--- src/rtl/vga_timing_gen.sv ---
// Raster timing generator for the display path: pixel coordinates, visible flag,
// sync pulses and line/frame start strobes, stepping only on pix_en cycles.
module vga_timing_gen #(
    parameter int   H_VISIBLE   = 640,
    parameter int   H_FP        = 16,
    parameter int   H_SYNC      = 96,
    parameter int   H_BP        = 48,
    parameter int   V_VISIBLE   = 480,
    parameter int   V_FP        = 10,
    parameter int   V_SYNC      = 2,
    parameter int   V_BP        = 33,
    parameter logic SYNC_ACTIVE = 1'b0
) (
    input  logic       vga_clk,
    input  logic       reset,
    input  logic       pix_en,
    output logic [9:0] DrawX,
    output logic [9:0] DrawY,
    output logic       hs,
    output logic       vs,
    output logic       blank,
    output logic       line_start,
    output logic       frame_start
);

    localparam int H_TOTAL = H_VISIBLE + H_FP + H_SYNC + H_BP;
    localparam int V_TOTAL = V_VISIBLE + V_FP + V_SYNC + V_BP;

    localparam logic [9:0] H_LAST   = 10'(H_TOTAL - 1);
    localparam logic [9:0] V_LAST   = 10'(V_TOTAL - 1);
    localparam logic [9:0] H_VIS    = 10'(H_VISIBLE);
    localparam logic [9:0] V_VIS    = 10'(V_VISIBLE);
    localparam logic [9:0] HS_START = 10'(H_VISIBLE + H_FP);
    localparam logic [9:0] HS_END   = 10'(H_VISIBLE + H_FP + H_SYNC);
    localparam logic [9:0] VS_START = 10'(V_VISIBLE + V_FP);
    localparam logic [9:0] VS_END   = 10'(V_VISIBLE + V_FP + V_SYNC);

    logic [9:0] x_next;
    logic [9:0] y_next;
    logic       x_wrap;
    logic       y_wrap;
    logic       hs_next;
    logic       vs_next;
    logic       blank_next;

    // Flags are derived from the next coordinates so they line up with DrawX/DrawY.
    always_comb begin
        x_next = DrawX + 10'd1;
        y_next = DrawY;
        x_wrap = 1'b0;
        y_wrap = 1'b0;
        if (DrawX >= H_LAST) begin
            x_next = '0;
            x_wrap = 1'b1;
            if (DrawY >= V_LAST) begin
                y_next = '0;
                y_wrap = 1'b1;
            end else begin
                y_next = DrawY + 10'd1;
            end
        end
        blank_next = (x_next < H_VIS) && (y_next < V_VIS);
        hs_next    = ((x_next >= HS_START) && (x_next < HS_END)) ? SYNC_ACTIVE : ~SYNC_ACTIVE;
        vs_next    = ((y_next >= VS_START) && (y_next < VS_END)) ? SYNC_ACTIVE : ~SYNC_ACTIVE;
    end

    always_ff @(posedge vga_clk) begin
        if (reset) begin
            DrawX       <= '0;
            DrawY       <= '0;
            blank       <= 1'b1;
            hs          <= ~SYNC_ACTIVE;
            vs          <= ~SYNC_ACTIVE;
            line_start  <= 1'b0;
            frame_start <= 1'b0;
        end else if (pix_en) begin
            DrawX       <= x_next;
            DrawY       <= y_next;
            blank       <= blank_next;
            hs          <= hs_next;
            vs          <= vs_next;
            line_start  <= x_wrap;
            frame_start <= x_wrap && y_wrap;
        end else begin
            // Strobes are one vga_clk wide regardless of the enable rate.
            line_start  <= 1'b0;
            frame_start <= 1'b0;
        end
    end

endmodule

--- config.mk ---
export PLATFORM = asap7
export DESIGN_NAME = vga_timing_gen
export DESIGN_NICKNAME = d
export VERILOG_FILES = /design/src/rtl/vga_timing_gen.sv
export SDC_FILE = /design/constraint.sdc
export NUM_CORES = 1
export LEC_CHECK = 0
export ABC_AREA = 1
export BUFFER_PORTS_ARGS = -buffer_cell BUFx4_ASAP7_75t_R
export CELL_PAD_IN_SITES_DETAIL_PLACEMENT = 1
export CELL_PAD_IN_SITES_GLOBAL_PLACEMENT = 2
export CORE_MARGIN = 1
export CORE_UTILIZATION = 36
export CORNER = WC
export DETAILED_ROUTE_END_ITERATION = 16
export GPL_ROUTABILITY_DRIVEN = 0
export PLACE_DENSITY_LB_ADDON = 0.1
export REMOVE_ABC_BUFFERS = 1
export SLEW_MARGIN = 5
export SYNTH_ARGS = -nofsm -noshare
export SYNTH_HDL_FRONTEND = slang
export SYNTH_SLANG_ARGS = --single-unit
--- constraint.sdc ---
# times in ps, capacitances in fF
create_clock -name vga_clk -period 535 [get_ports vga_clk]
set_input_delay 80.25 -clock vga_clk [delete_from_list [all_inputs] [get_ports vga_clk]]
set_output_delay 80.25 -clock vga_clk [all_outputs]
set_load 3 [all_outputs]
Yosys cells after proc, flatten, opt, wreduce, memory -nomap -nowiden
Cells that the tools add are included.

Logic and storage cells: 31. Register bits after elaboration: 25. Output and inout port bits: 25. Input port bits: 3.

Reduce and logical (&&, ||, !) cells: 5. Add/sub/neg operators: 2. Magnitude comparators: 8. Mux-type cells: 8. Bitwise gates (word level): 1.

Operator list (number): 10-bit >= comparator, second input constant (3); 10-bit two-way mux (3); 10-bit by 1-bit adder with 10-bit output, second input constant (2); 10-bit < comparator, second input constant (2); 10-bit by 9-bit < comparator with 1-bit output, second input constant (2); 10-bit by 9-bit >= comparator with 1-bit output, second input constant (1); 1-bit two-way mux (5); 1-bit logical AND (4); 2-bit OR reduction (1); 1-bit NOT (1).

Longest topological paths before layout
Gate-level depths: netlist of run 1.

Word-level depth: 6. Depth in mapped cells: 10. Depth with buffers taken out: 9.

Worst setup path after synthesis of run 1
OpenSTA, ideal clock, no wires.

Kind: register to register. Start: register DrawX[0]. End: register hs. Period minus slack after synthesis: 413.8 ps. Buffers on the path: 1. Library setup time: 29.5 ps. Required time: 505.5 ps. Setup slack: 121.2 ps. Arrival: 384.3 ps. Stages on the path, launching flop included: 10. Cells stage by stage: DFFHQNx1 > NOR2x2 > NAND2x2 > NOR2x1 > OAI21x1 > BUFx6f > AND3x4 > AND3x4 > OAI21x1 > NAND2x2.

Word-level cells in the longest chain between the ends: 5. Elaborated cells on any way between the ends: 7. Classes of those cells: add/sub: 1; order compare: 3; mux: 2; reduce/logical: 1.

Ends and longest elaborated chain: from (decl) (line 17) `output logic [9:0] DrawX,`; from (signal assigned) (line 77) `DrawX <= x_next;`; 10-bit by 1-bit adder with 10-bit output / 10-bit >= comparator (equally long branches) (line 48, 52); 10-bit two-way mux (*) (line 52) `if (DrawX >= H_LAST) begin`; 10-bit >= comparator / 10-bit < comparator (equally long branches) (line 63) `hs_next = ((x_next >= HS_START) && (x_next < HS_END)) ? SYNC_ACTIVE : ~SYNC_ACTIVE;`; 1-bit logical AND (*) (line 63); 1-bit two-way mux (*) (line 63); to (signal assigned) (line 72) `hs <= ~SYNC_ACTIVE;`; to (signal assigned) (line 80) `hs <= hs_next;`; to (decl) (line 19) `output logic hs,`.

Every way passes the cells marked *; elsewhere a longest branch is shown, timed or not. A chain may end at the register's enable or synchronous reset.

Final worst setup path of run 1
Start: register DrawX[6]. End: register blank.

Word-level cells in the longest chain between the ends: 4. Elaborated cells on any way between the ends: 7. Classes of those cells: add/sub: 1; order compare: 3; mux: 2; reduce/logical: 1.

Ends and longest elaborated chain: 10-bit by 1-bit adder with 10-bit output / 10-bit >= comparator (equally long branches) (line 48, 52); 10-bit two-way mux (line 52); 10-bit < comparator / 10-bit by 9-bit < comparator with 1-bit output (equally long branches) (line 62) `blank_next = (x_next < H_VIS) && (y_next < V_VIS);`; 1-bit logical AND (*) (line 62); to (signal assigned) (line 79) `blank <= blank_next;`; to (decl) (line 21) `output logic blank,`.

Marked as above.

==> metrics.txt, run 1 <==
worst r2r path cells 7; startpoint types flop; unrepaired setup endpoints after global routing no; Die Span Y 10.3 um; Worst EP required 590 ps; vias in the first global route 1,752; initial core utilization 0.371; register bit count reported by yosys 25; Setup crit end blank; Ant. Diodes 0; deepest clock path buffer count 2; die width 10.3 um; Fin Setup TNS 0 ps; Hold Crit Depth 2; wire length on M4 22 um; Critical Path Fanout Max 11; # H-tree levels 1; internal reg-to-reg setup slack 44 ps; relative slew slack 0.392; Resized cells post-CTS 0; fin crit share 0.918; row cnt 30; Peak VDD IR 764 uV; Layout Area Growth over Synthesis 16.0%; port buffer count 27; M3 routed WL 237 um; CTS Hold Bufs 0; count of pins over their slew limit 0; maxcap violations 0; top cell type by total area after synthesis DFFHQNx1; sequential area share after synthesis 0.295; Post-Route WL 508 um; largest net degree at the start of global routing 14; Top Metal Used M5; Skew-Pair Late Insertion Delay 77 ps; cell count after synthesis 206; Lkg Pwr 382 nW; warnings from Yosys 1; final setup fails 0; antenna viol nets, final 0; P per Cell Area 2610 nW/um^2; CP Data Arrival Time 546 ps; status completed; first-pass GRT wire length 871 um; Via density 5.94; crit path kind reg2reg; Residual DRC 0; fin crit period 491 ps; RR Endpoint blank; Overall Global Routing Usage 0.0627; hold_ws 24.2 ps; CTS clock-pin slew for the worst setup and hold paths 71 ps; DP Wirelength 413 um; M2 WL 233 um; drt first-iter violations 34; Die ar. 106 um^2; synth top area cells DFFHQNx1 (30%), NOR2x1 (8.9%), NAND2x1 (7.8%); Fin Clk Skew 8.61 ps; GRT overflow 0; worst-margin pin slew 195 ps; wire per inst 1.76 um; via count 1,711; root buffer cell BUFx2; synth unique cells 30; worst r2r src DrawX[6]; CP Capture Type flop; cts bufs inserted 3; Fin. Hold Viols 0; synthesized cell area 24.7 um^2; Critical Path Start DrawX[6]; TritonCTS Sinks 25; Max Freq 2040 MHz; CTS tree built; Nets 232; Avg Cell Area, Syn 0.120 um^2; Std-Cell Core Area 66.5 um^2; 1st-pass router iterations 2; I/O pin cnt 28; Yosys top cell area share 0.295; post-CTS setup buffers 0; layout cell share with drive strength beyond 1 0.294; Finished Core Util 0.431; min-delay worst type in2reg
cell type report:
type	count	area (um^2)
Clock buffer	4	0.292
Fill cell	463	37.8
Inverter	38	1.75
Multi-Input combinational cell	131	14.6
Sequential cell	25	7.29
Tap cell	60	1.75
Timing Repair Buffer	30	2.99
flip-flops by register name, indices dropped and copies added, names as in the netlist:
name,flops
DrawY,10
frame_start,1
vs,1
blank,1
line_start,1
DrawX,10
hs,1
cells by family (layout without fill, tap and decap cells):
group                  after synthesis  after routing  synth area share
AO/OA/AOI/OAI                       47             47             0.223
XOR/XNOR                             6              6            0.0390
buffers and inverters               50             72             0.115
flip-flops                          25             25             0.295
AND/OR/NAND/NOR                     78             78             0.328
cells in the final DEF, fill, tap and decap left out, drive strengths merged, types with 2 or more instances in the layout:
cell type	Yosys	layout
AOI21	12	12
OAI22	2	2
AO32	5	5
INV	38	38
XNOR2	2	2
NAND3	7	7
NOR2	27	27
OR2	3	3
NAND2	25	25
AO21	4	4
AND2	4	4
AO22	4	4
AND3	7	7
DFFHQN	25	25
OA21	6	6
XOR2	4	4
BUF	12	34
AOI211	2	2
OAI21	11	11
NOR3	3	3
routing by layer:
metal,track usage,vias to the layer above
M6,0,0
M4,0.0150,19
M1,-,697
M3,0.118,53
M7,0,-
M5,0.0164,0
M2,0.155,942
stage by stage:
step	std cells	setup WS (ps)	total power, mW	instance area [um^2]
2_1_floorplan	194	70.0	0.0536	23.6
3_3_place_gp	284	65.2	0.0569	28.3
3_5_place_dp	284	59.8	0.0570	28.3
4_1_cts	288	45.5	0.0752	28.6
5_1_grt	288	17.9	0.0773	28.6
6_report	288	44.1	0.0746	28.6
worst min path at each step:
stage / startpoint / endpoint
6_report: reset / DrawX[5]
5_1_grt: reset / DrawX[5]
4_1_cts: reset / DrawX[5]
3_5_place_dp: DrawY[2] / DrawY[2]
3_3_place_gp: DrawY[2] / DrawY[2]
2_1_floorplan: reset / DrawX[5]
Yosys cell counts (all sizes together):
master	count
AO21	4
AND3	7
OAI21	11
OR3	1
AND2	4
OR2	3
NOR3	3
OA211	1
AND4	1
NAND3	7
XOR2	4
AOI211	2
AOI21	12
AO22	4
BUF	12
NAND2	25
NOR2	27
OAI22	2
DFFHQN	25
AO32	5
INV	38
OA21	6
XNOR2	2
worst max-delay path: stages, from the launching register on:
cell,delay (ps)
DFFHQNx1,123
NAND3x1,61
INVx1,28
AOI21x1,95
NOR2x1,49
AOI21x1,40
NOR3x1,45
OAI21x1,24
where the power goes:
group	switching, mW	total, mW	internal, mW
clock	0.0136	0.0196	0.00596
sequential	0.000981	0.0454	0.0443
combinational	0.00534	0.00967	0.00402
Note: power is estimated with default switching activity, not from simulation.
==> inputs of run 2 (changes only) <==
--- a/config.mk
+++ b/config.mk
@@ -6,7 +6,7 @@
 export NUM_CORES = 1
 export LEC_CHECK = 0
 export ABC_AREA = 1
-export BUFFER_PORTS_ARGS = -buffer_cell BUFx4_ASAP7_75t_R
+export BUFFER_PORTS_ARGS = -buffer_cell BUFx2_ASAP7_75t_R
 export CELL_PAD_IN_SITES_DETAIL_PLACEMENT = 1
 export CELL_PAD_IN_SITES_GLOBAL_PLACEMENT = 2
 export CORE_MARGIN = 1
@@ -16,7 +16,6 @@
 export GPL_ROUTABILITY_DRIVEN = 0
 export PLACE_DENSITY_LB_ADDON = 0.1
 export REMOVE_ABC_BUFFERS = 1
-export SLEW_MARGIN = 5
 export SYNTH_ARGS = -nofsm -noshare
 export SYNTH_HDL_FRONTEND = slang
 export SYNTH_SLANG_ARGS = --single-unit
==> metrics.txt, run 2 (same netlist as run 1, synthesis figures left out) <==
status completed; final setup fails 0 (unchanged); worst r2r src DrawX[6]; cts bufs inserted 3 (unchanged); I/O pin cnt 28 (unchanged); antenna viol nets, final 0 (unchanged); Via density 6.02 (+1.3%); Nets 233 (+0.43%); Residual DRC 0 (unchanged); deepest clock path buffer count 2 (unchanged); Resized cells post-CTS 0 (unchanged); crit path kind reg2reg; vias in the first global route 1,740 (-0.68%); count of pins over their slew limit 0 (unchanged); drt first-iter violations 42 (+24%); post-CTS setup buffers 0 (unchanged); P per Cell Area 2820 nW/um^2 (+8.3%); wire per inst 1.78 um (+1.0%); root buffer cell BUFx2; Critical Path Fanout Max 11 (unchanged); Fin Clk Skew 9.56 ps (+0.949 ps); # H-tree levels 1 (unchanged); Std-Cell Core Area 66.5 um^2 (unchanged); min setup slack post-route 49.2 ps (+5.18 ps); unrepaired setup endpoints after global routing no; startpoint types flop; CTS Hold Bufs 0 (unchanged); most frequent cells in the layout BUFx2 (33), INVx1 (32), DFFHQNx1 (25), NOR2x1 (25), NAND2x1 (22); Overall Global Routing Usage 0.0621 (-0.000602); TritonCTS Sinks 25 (unchanged); Fin Setup TNS 0 ps (unchanged); Top Registers DrawX: 10 flops, DrawY: 10 flops; maxcap violations 0 (unchanged); CTS clock-pin slew for the worst setup and hold paths 73 ps (+2 ps); first-pass GRT wire length 853 um (-2.1%); Skew-Pair Late Insertion Delay 78 ps (about the same); via count 1,739 (+1.6%); Finished Core Util 0.422 (-0.00877); CTS tree built; Layout Area Growth over Synthesis 13.6%; pre-CTS setup slack 64.7 ps (+4.89 ps); Ant. Diodes 0 (unchanged); Max Freq 2060 MHz (+1.1%); Worst EP required 590 ps (about the same); Lkg Pwr 343 nW (-10%); row cnt 30 (unchanged); CP Capture Type flop; CP Data Arrival Time 541 ps (-5 ps); port buffer count 27 (unchanged); 1st-pass router iterations 2 (unchanged); GRT overflow 0 (unchanged); Die ar. 106 um^2 (unchanged); Peak VDD IR 765 uV (about the same); largest net degree at the start of global routing 15 (+1); Die Span Y 10.3 um (unchanged); most common cell after layout, fill and taps aside BUFx2; Post-Route WL 515 um (+1.4%); min-delay worst type in2reg; fin crit share 0.908 (-0.00968); DP Wirelength 424 um (+2.8%); hold path startpoint reset; hold_ws 24.0 ps (-0.265 ps); initial core utilization 0.371 (unchanged); worst-margin pin slew 190 ps (-5.06 ps); fin crit period 486 ps (-5.18 ps); Fin. Hold Viols 0 (unchanged); relative slew slack 0.408 (+0.0158); layout cell share with drive strength beyond 1 0.297 (+0.00308); Critical Path Start DrawX[6]; die width 10.3 um (unchanged)
run 2: cell types whose count changed in the layout (fill, tap and decap cells not counted):
cell    change
BUFx10      +1
BUFx2      +27
BUFx4      -27
run 2: path summary, 6_finish.rpt:
path | endpoint | slack, ps | depth (start not counted)
max reg2reg | blank | 49 | 7
min | DrawX[5] | 24 | 2
min reg2reg | DrawY[2] | 96 | 1
max | blank | 49 | 7
run 2: layer usage:
metal | up-vias | part of all wire | GRT usage | wire, um
M6 | 0 | 0 | 0 | 0
M4 | 19 | 0.052 | 0.0172 | 27
M5 | 0 | 0.027 | 0.0167 | 14
M3 | 63 | 0.47 | 0.119 | 242
M2 | 958 | 0.45 | 0.148 | 230
M7 | - | 0 | 0 | 0
M1 | 699 | - | - | -
run 2: worst max-delay path, stage by stage, from the launching register on:
cell      delay (ps)
DFFHQNx1         124
NAND3x1           60
INVx1             27
AOI21x1           92
NOR2x1            49
AOI21x1           39
NOR3x1            44
OAI21x1           24
run 2: metrics by stage:
stage          area [um^2]  cells  power, mW
4_1_cts               28.1    289     0.0797
3_3_place_gp          27.6    285     0.0563
6_report              28.1    289     0.0792
5_1_grt               28.1    289     0.0815
3_5_place_dp          27.6    285     0.0564
2_1_floorplan         23.6    194     0.0536
run 2: cell type report:
class | instances | area [um^2]
clock buffer | 4 | 0.423
fill | 446 | 38.4
inverter | 38 | 1.75
multi-input combinational | 131 | 14.6
sequential | 25 | 7.29
tap | 60 | 1.75
timing repair buffer | 31 | 2.27
run 2: power breakdown:
| group | switching, mW | internal [mW] | total [mW] |
|---|---|---|---|
| combinational | 0.00540 | 0.00346 | 0.00913 |
| clock | 0.0140 | 0.0107 | 0.0247 |
| sequential | 0.000990 | 0.0443 | 0.0454 |
| total | 0.0204 | 0.0585 | 0.0792 |
==> inputs of run 3 (changes only) <==
--- a/config.mk
+++ b/config.mk
@@ -10,7 +10,7 @@
 export CELL_PAD_IN_SITES_DETAIL_PLACEMENT = 1
 export CELL_PAD_IN_SITES_GLOBAL_PLACEMENT = 2
 export CORE_MARGIN = 1
-export CORE_UTILIZATION = 36
+export CORE_UTILIZATION = 39
 export CORNER = WC
 export DETAILED_ROUTE_END_ITERATION = 16
 export GPL_ROUTABILITY_DRIVEN = 0
==> constraint.sdc (replaced) <==
# times in ps, capacitances in fF
create_clock -name vga_clk -period 566 [get_ports vga_clk]
set_input_delay 84.9 -clock vga_clk [delete_from_list [all_inputs] [get_ports vga_clk]]
set_output_delay 84.9 -clock vga_clk [all_outputs]
set_load 3 [all_outputs]
==> metrics.txt, run 3 (same netlist as run 1, synthesis figures left out) <==
Post-Route WL 488 um (-5.2%); worst-margin pin slew 196 ps (+6.04 ps); clock network power share 0.257 (-0.055); root buffer cell BUFx2; min-delay worst type in2reg; vias in the first global route 1,680 (-3.4%); unrepaired setup endpoints after global routing no; GRT overflow 0 (unchanged); Die ar. 99.1 um^2 (-6.2%); first-pass GRT wire length 804 um (-5.7%); Fin. Hold Viols 0 (unchanged); layout cell share with drive strength beyond 1 0.288 (-0.00933); Ant. Diodes 0 (unchanged); Nets 230 (-1.3%); CP Capture Type flop; Top Registers DrawX: 10 flops, DrawY: 10 flops; DP Wirelength 398 um (-6.2%); Worst EP required 620 ps (+30 ps); CTS Hold Bufs 0 (unchanged); Internal 50.6 uW (-13%); Combinational Power Share 0.122 (+0.007); crit path kind reg2reg; Std-Cell Core Area 61.7 um^2 (-7.1%); Post-Place Cells 280 (-1.8%); Flop pwr share 0.620 (+0.047); drt first-iter violations 20 (-52%); Residual DRC 0 (unchanged); P per Cell Area 2500 nW/um^2 (-11%); final std cells w/o fill 284 (-1.7%); Resized cells post-CTS 0 (unchanged); wire per inst 1.72 um (-3.6%); Critical Path Fanout Max 11 (unchanged); Lkg Pwr 335 nW (-2.3%); Overall Global Routing Usage 0.0627 (+0.000581); 1st-pass router iterations 3 (+1); # H-tree levels 1 (unchanged); antenna viol nets, final 0 (unchanged); most frequent cells in the layout INVx1 (32), BUFx2 (32), DFFHQNx1 (25), NOR2x1 (25), NAND2x1 (22); Fin Clk Skew 7.75 ps (-1.80 ps); I/O pin cnt 28 (unchanged); fin crit period 483 ps (-3.22 ps); row cnt 29 (-3.3%); cts bufs inserted 3 (unchanged); startpoint types flop; maxcap violations 0 (unchanged); Die Span Y 9.96 um (-3.2%); fillcell total 432 (-3.1%); deepest clock path buffer count 2 (unchanged); fin crit share 0.853 (-0.0554); Layout Area Growth over Synthesis 11.9%; sw frac 0.262 (+0.00541); Psw 18.1 uW (-11%); largest net degree at the start of global routing 14 (-1); final setup fails 0 (unchanged); CTS tree built; Finished Core Util 0.448 (+0.0256); die width 9.96 um (-3.2%); Skew-Pair Late Insertion Delay 75 ps (-3 ps); post-CTS setup buffers 0 (unchanged); CTS clock-pin slew for the worst setup and hold paths 66 ps (-7 ps); TritonCTS Sinks 25 (unchanged); Max Freq 2070 MHz (+0.67%); relative slew slack 0.389 (-0.0189); port buffer count 27 (unchanged); initial core utilization 0.400 (+0.0286); Peak VDD IR 684 uV (-11%); Fin Setup TNS 0 ps (unchanged); internal reg-to-reg setup slack 83 ps (+34 ps); via count 1,681 (-3.3%); CP Data Arrival Time 536 ps (-5 ps); count of pins over their slew limit 0 (unchanged); Via density 5.92 (-1.6%); status completed
[run 3: changes by cell type in the layout (fill, tap and decap cells not counted), sizes merged]
cell  before  now
BUF       35   32
[run 3: power by group through the flow]
stage	sequential, mW	clock (mW)	combinational [mW]
after floorplan	0.0445	0	0.00620
after global placement	0.0446	0	0.00845
after detailed placement	0.0446	0	0.00850
after CTS	0.0429	0.0185	0.00853
after global routing	0.0430	0.0194	0.00886
final	0.0429	0.0178	0.00845
[run 3: cell type report]
| type | count | area (um^2) | area share |
|---|---|---|---|
| Inverter | 38 | 1.75 | 0.0633 |
| Tap cell | 58 | 1.69 | 0.0612 |
| Sequential cell | 25 | 7.29 | 0.264 |
| Clock buffer | 4 | 0.292 | 0.0106 |
| Multi-Input combinational cell | 131 | 14.6 | 0.527 |
| Timing Repair Buffer | 28 | 2.04 | 0.0739 |
[run 3: final timing paths]
check	start	to	cells after the start
min	reset	DrawX[5]	2
max	DrawX[2]	blank	8
min reg2reg	DrawY[2]	DrawY[2]	1
max reg2reg	DrawX[2]	blank	8
[run 3: per-stage QoR]
step | power (mW) | hold WS [ps] | worst slack (ps) | area, um^2
floorplan | 0.0507 | 77.9 | 101 | 23.6
global placement | 0.0530 | 93.7 | 98.1 | 27.3
detailed placement | 0.0531 | 96.0 | 95.5 | 27.3
CTS | 0.0699 | 30.9 | 83.3 | 27.6
global route | 0.0713 | 29.3 | 58.2 | 27.6
finish | 0.0691 | 32.8 | 83.5 | 27.6
[run 3: worst max-delay path, cell delays in order, from the launching register on]
cell and delay, ps:
DFFHQNx1 116, NOR2x2 43, NAND3x1 45, AOI21x1 76, NAND2x1 63, OAI21x1 30, NAND2x1 27, NOR3x1 35
OAI21x1 23
[run 3: per-layer routing]
layer  GRT usage  wire, um  up-vias
M3         0.120       225       48
M7             0         0        -
M5        0.0142        11        0
M4        0.0203        30       20
M6             0         0        0
M2         0.149       220      920
M1             -         -      693
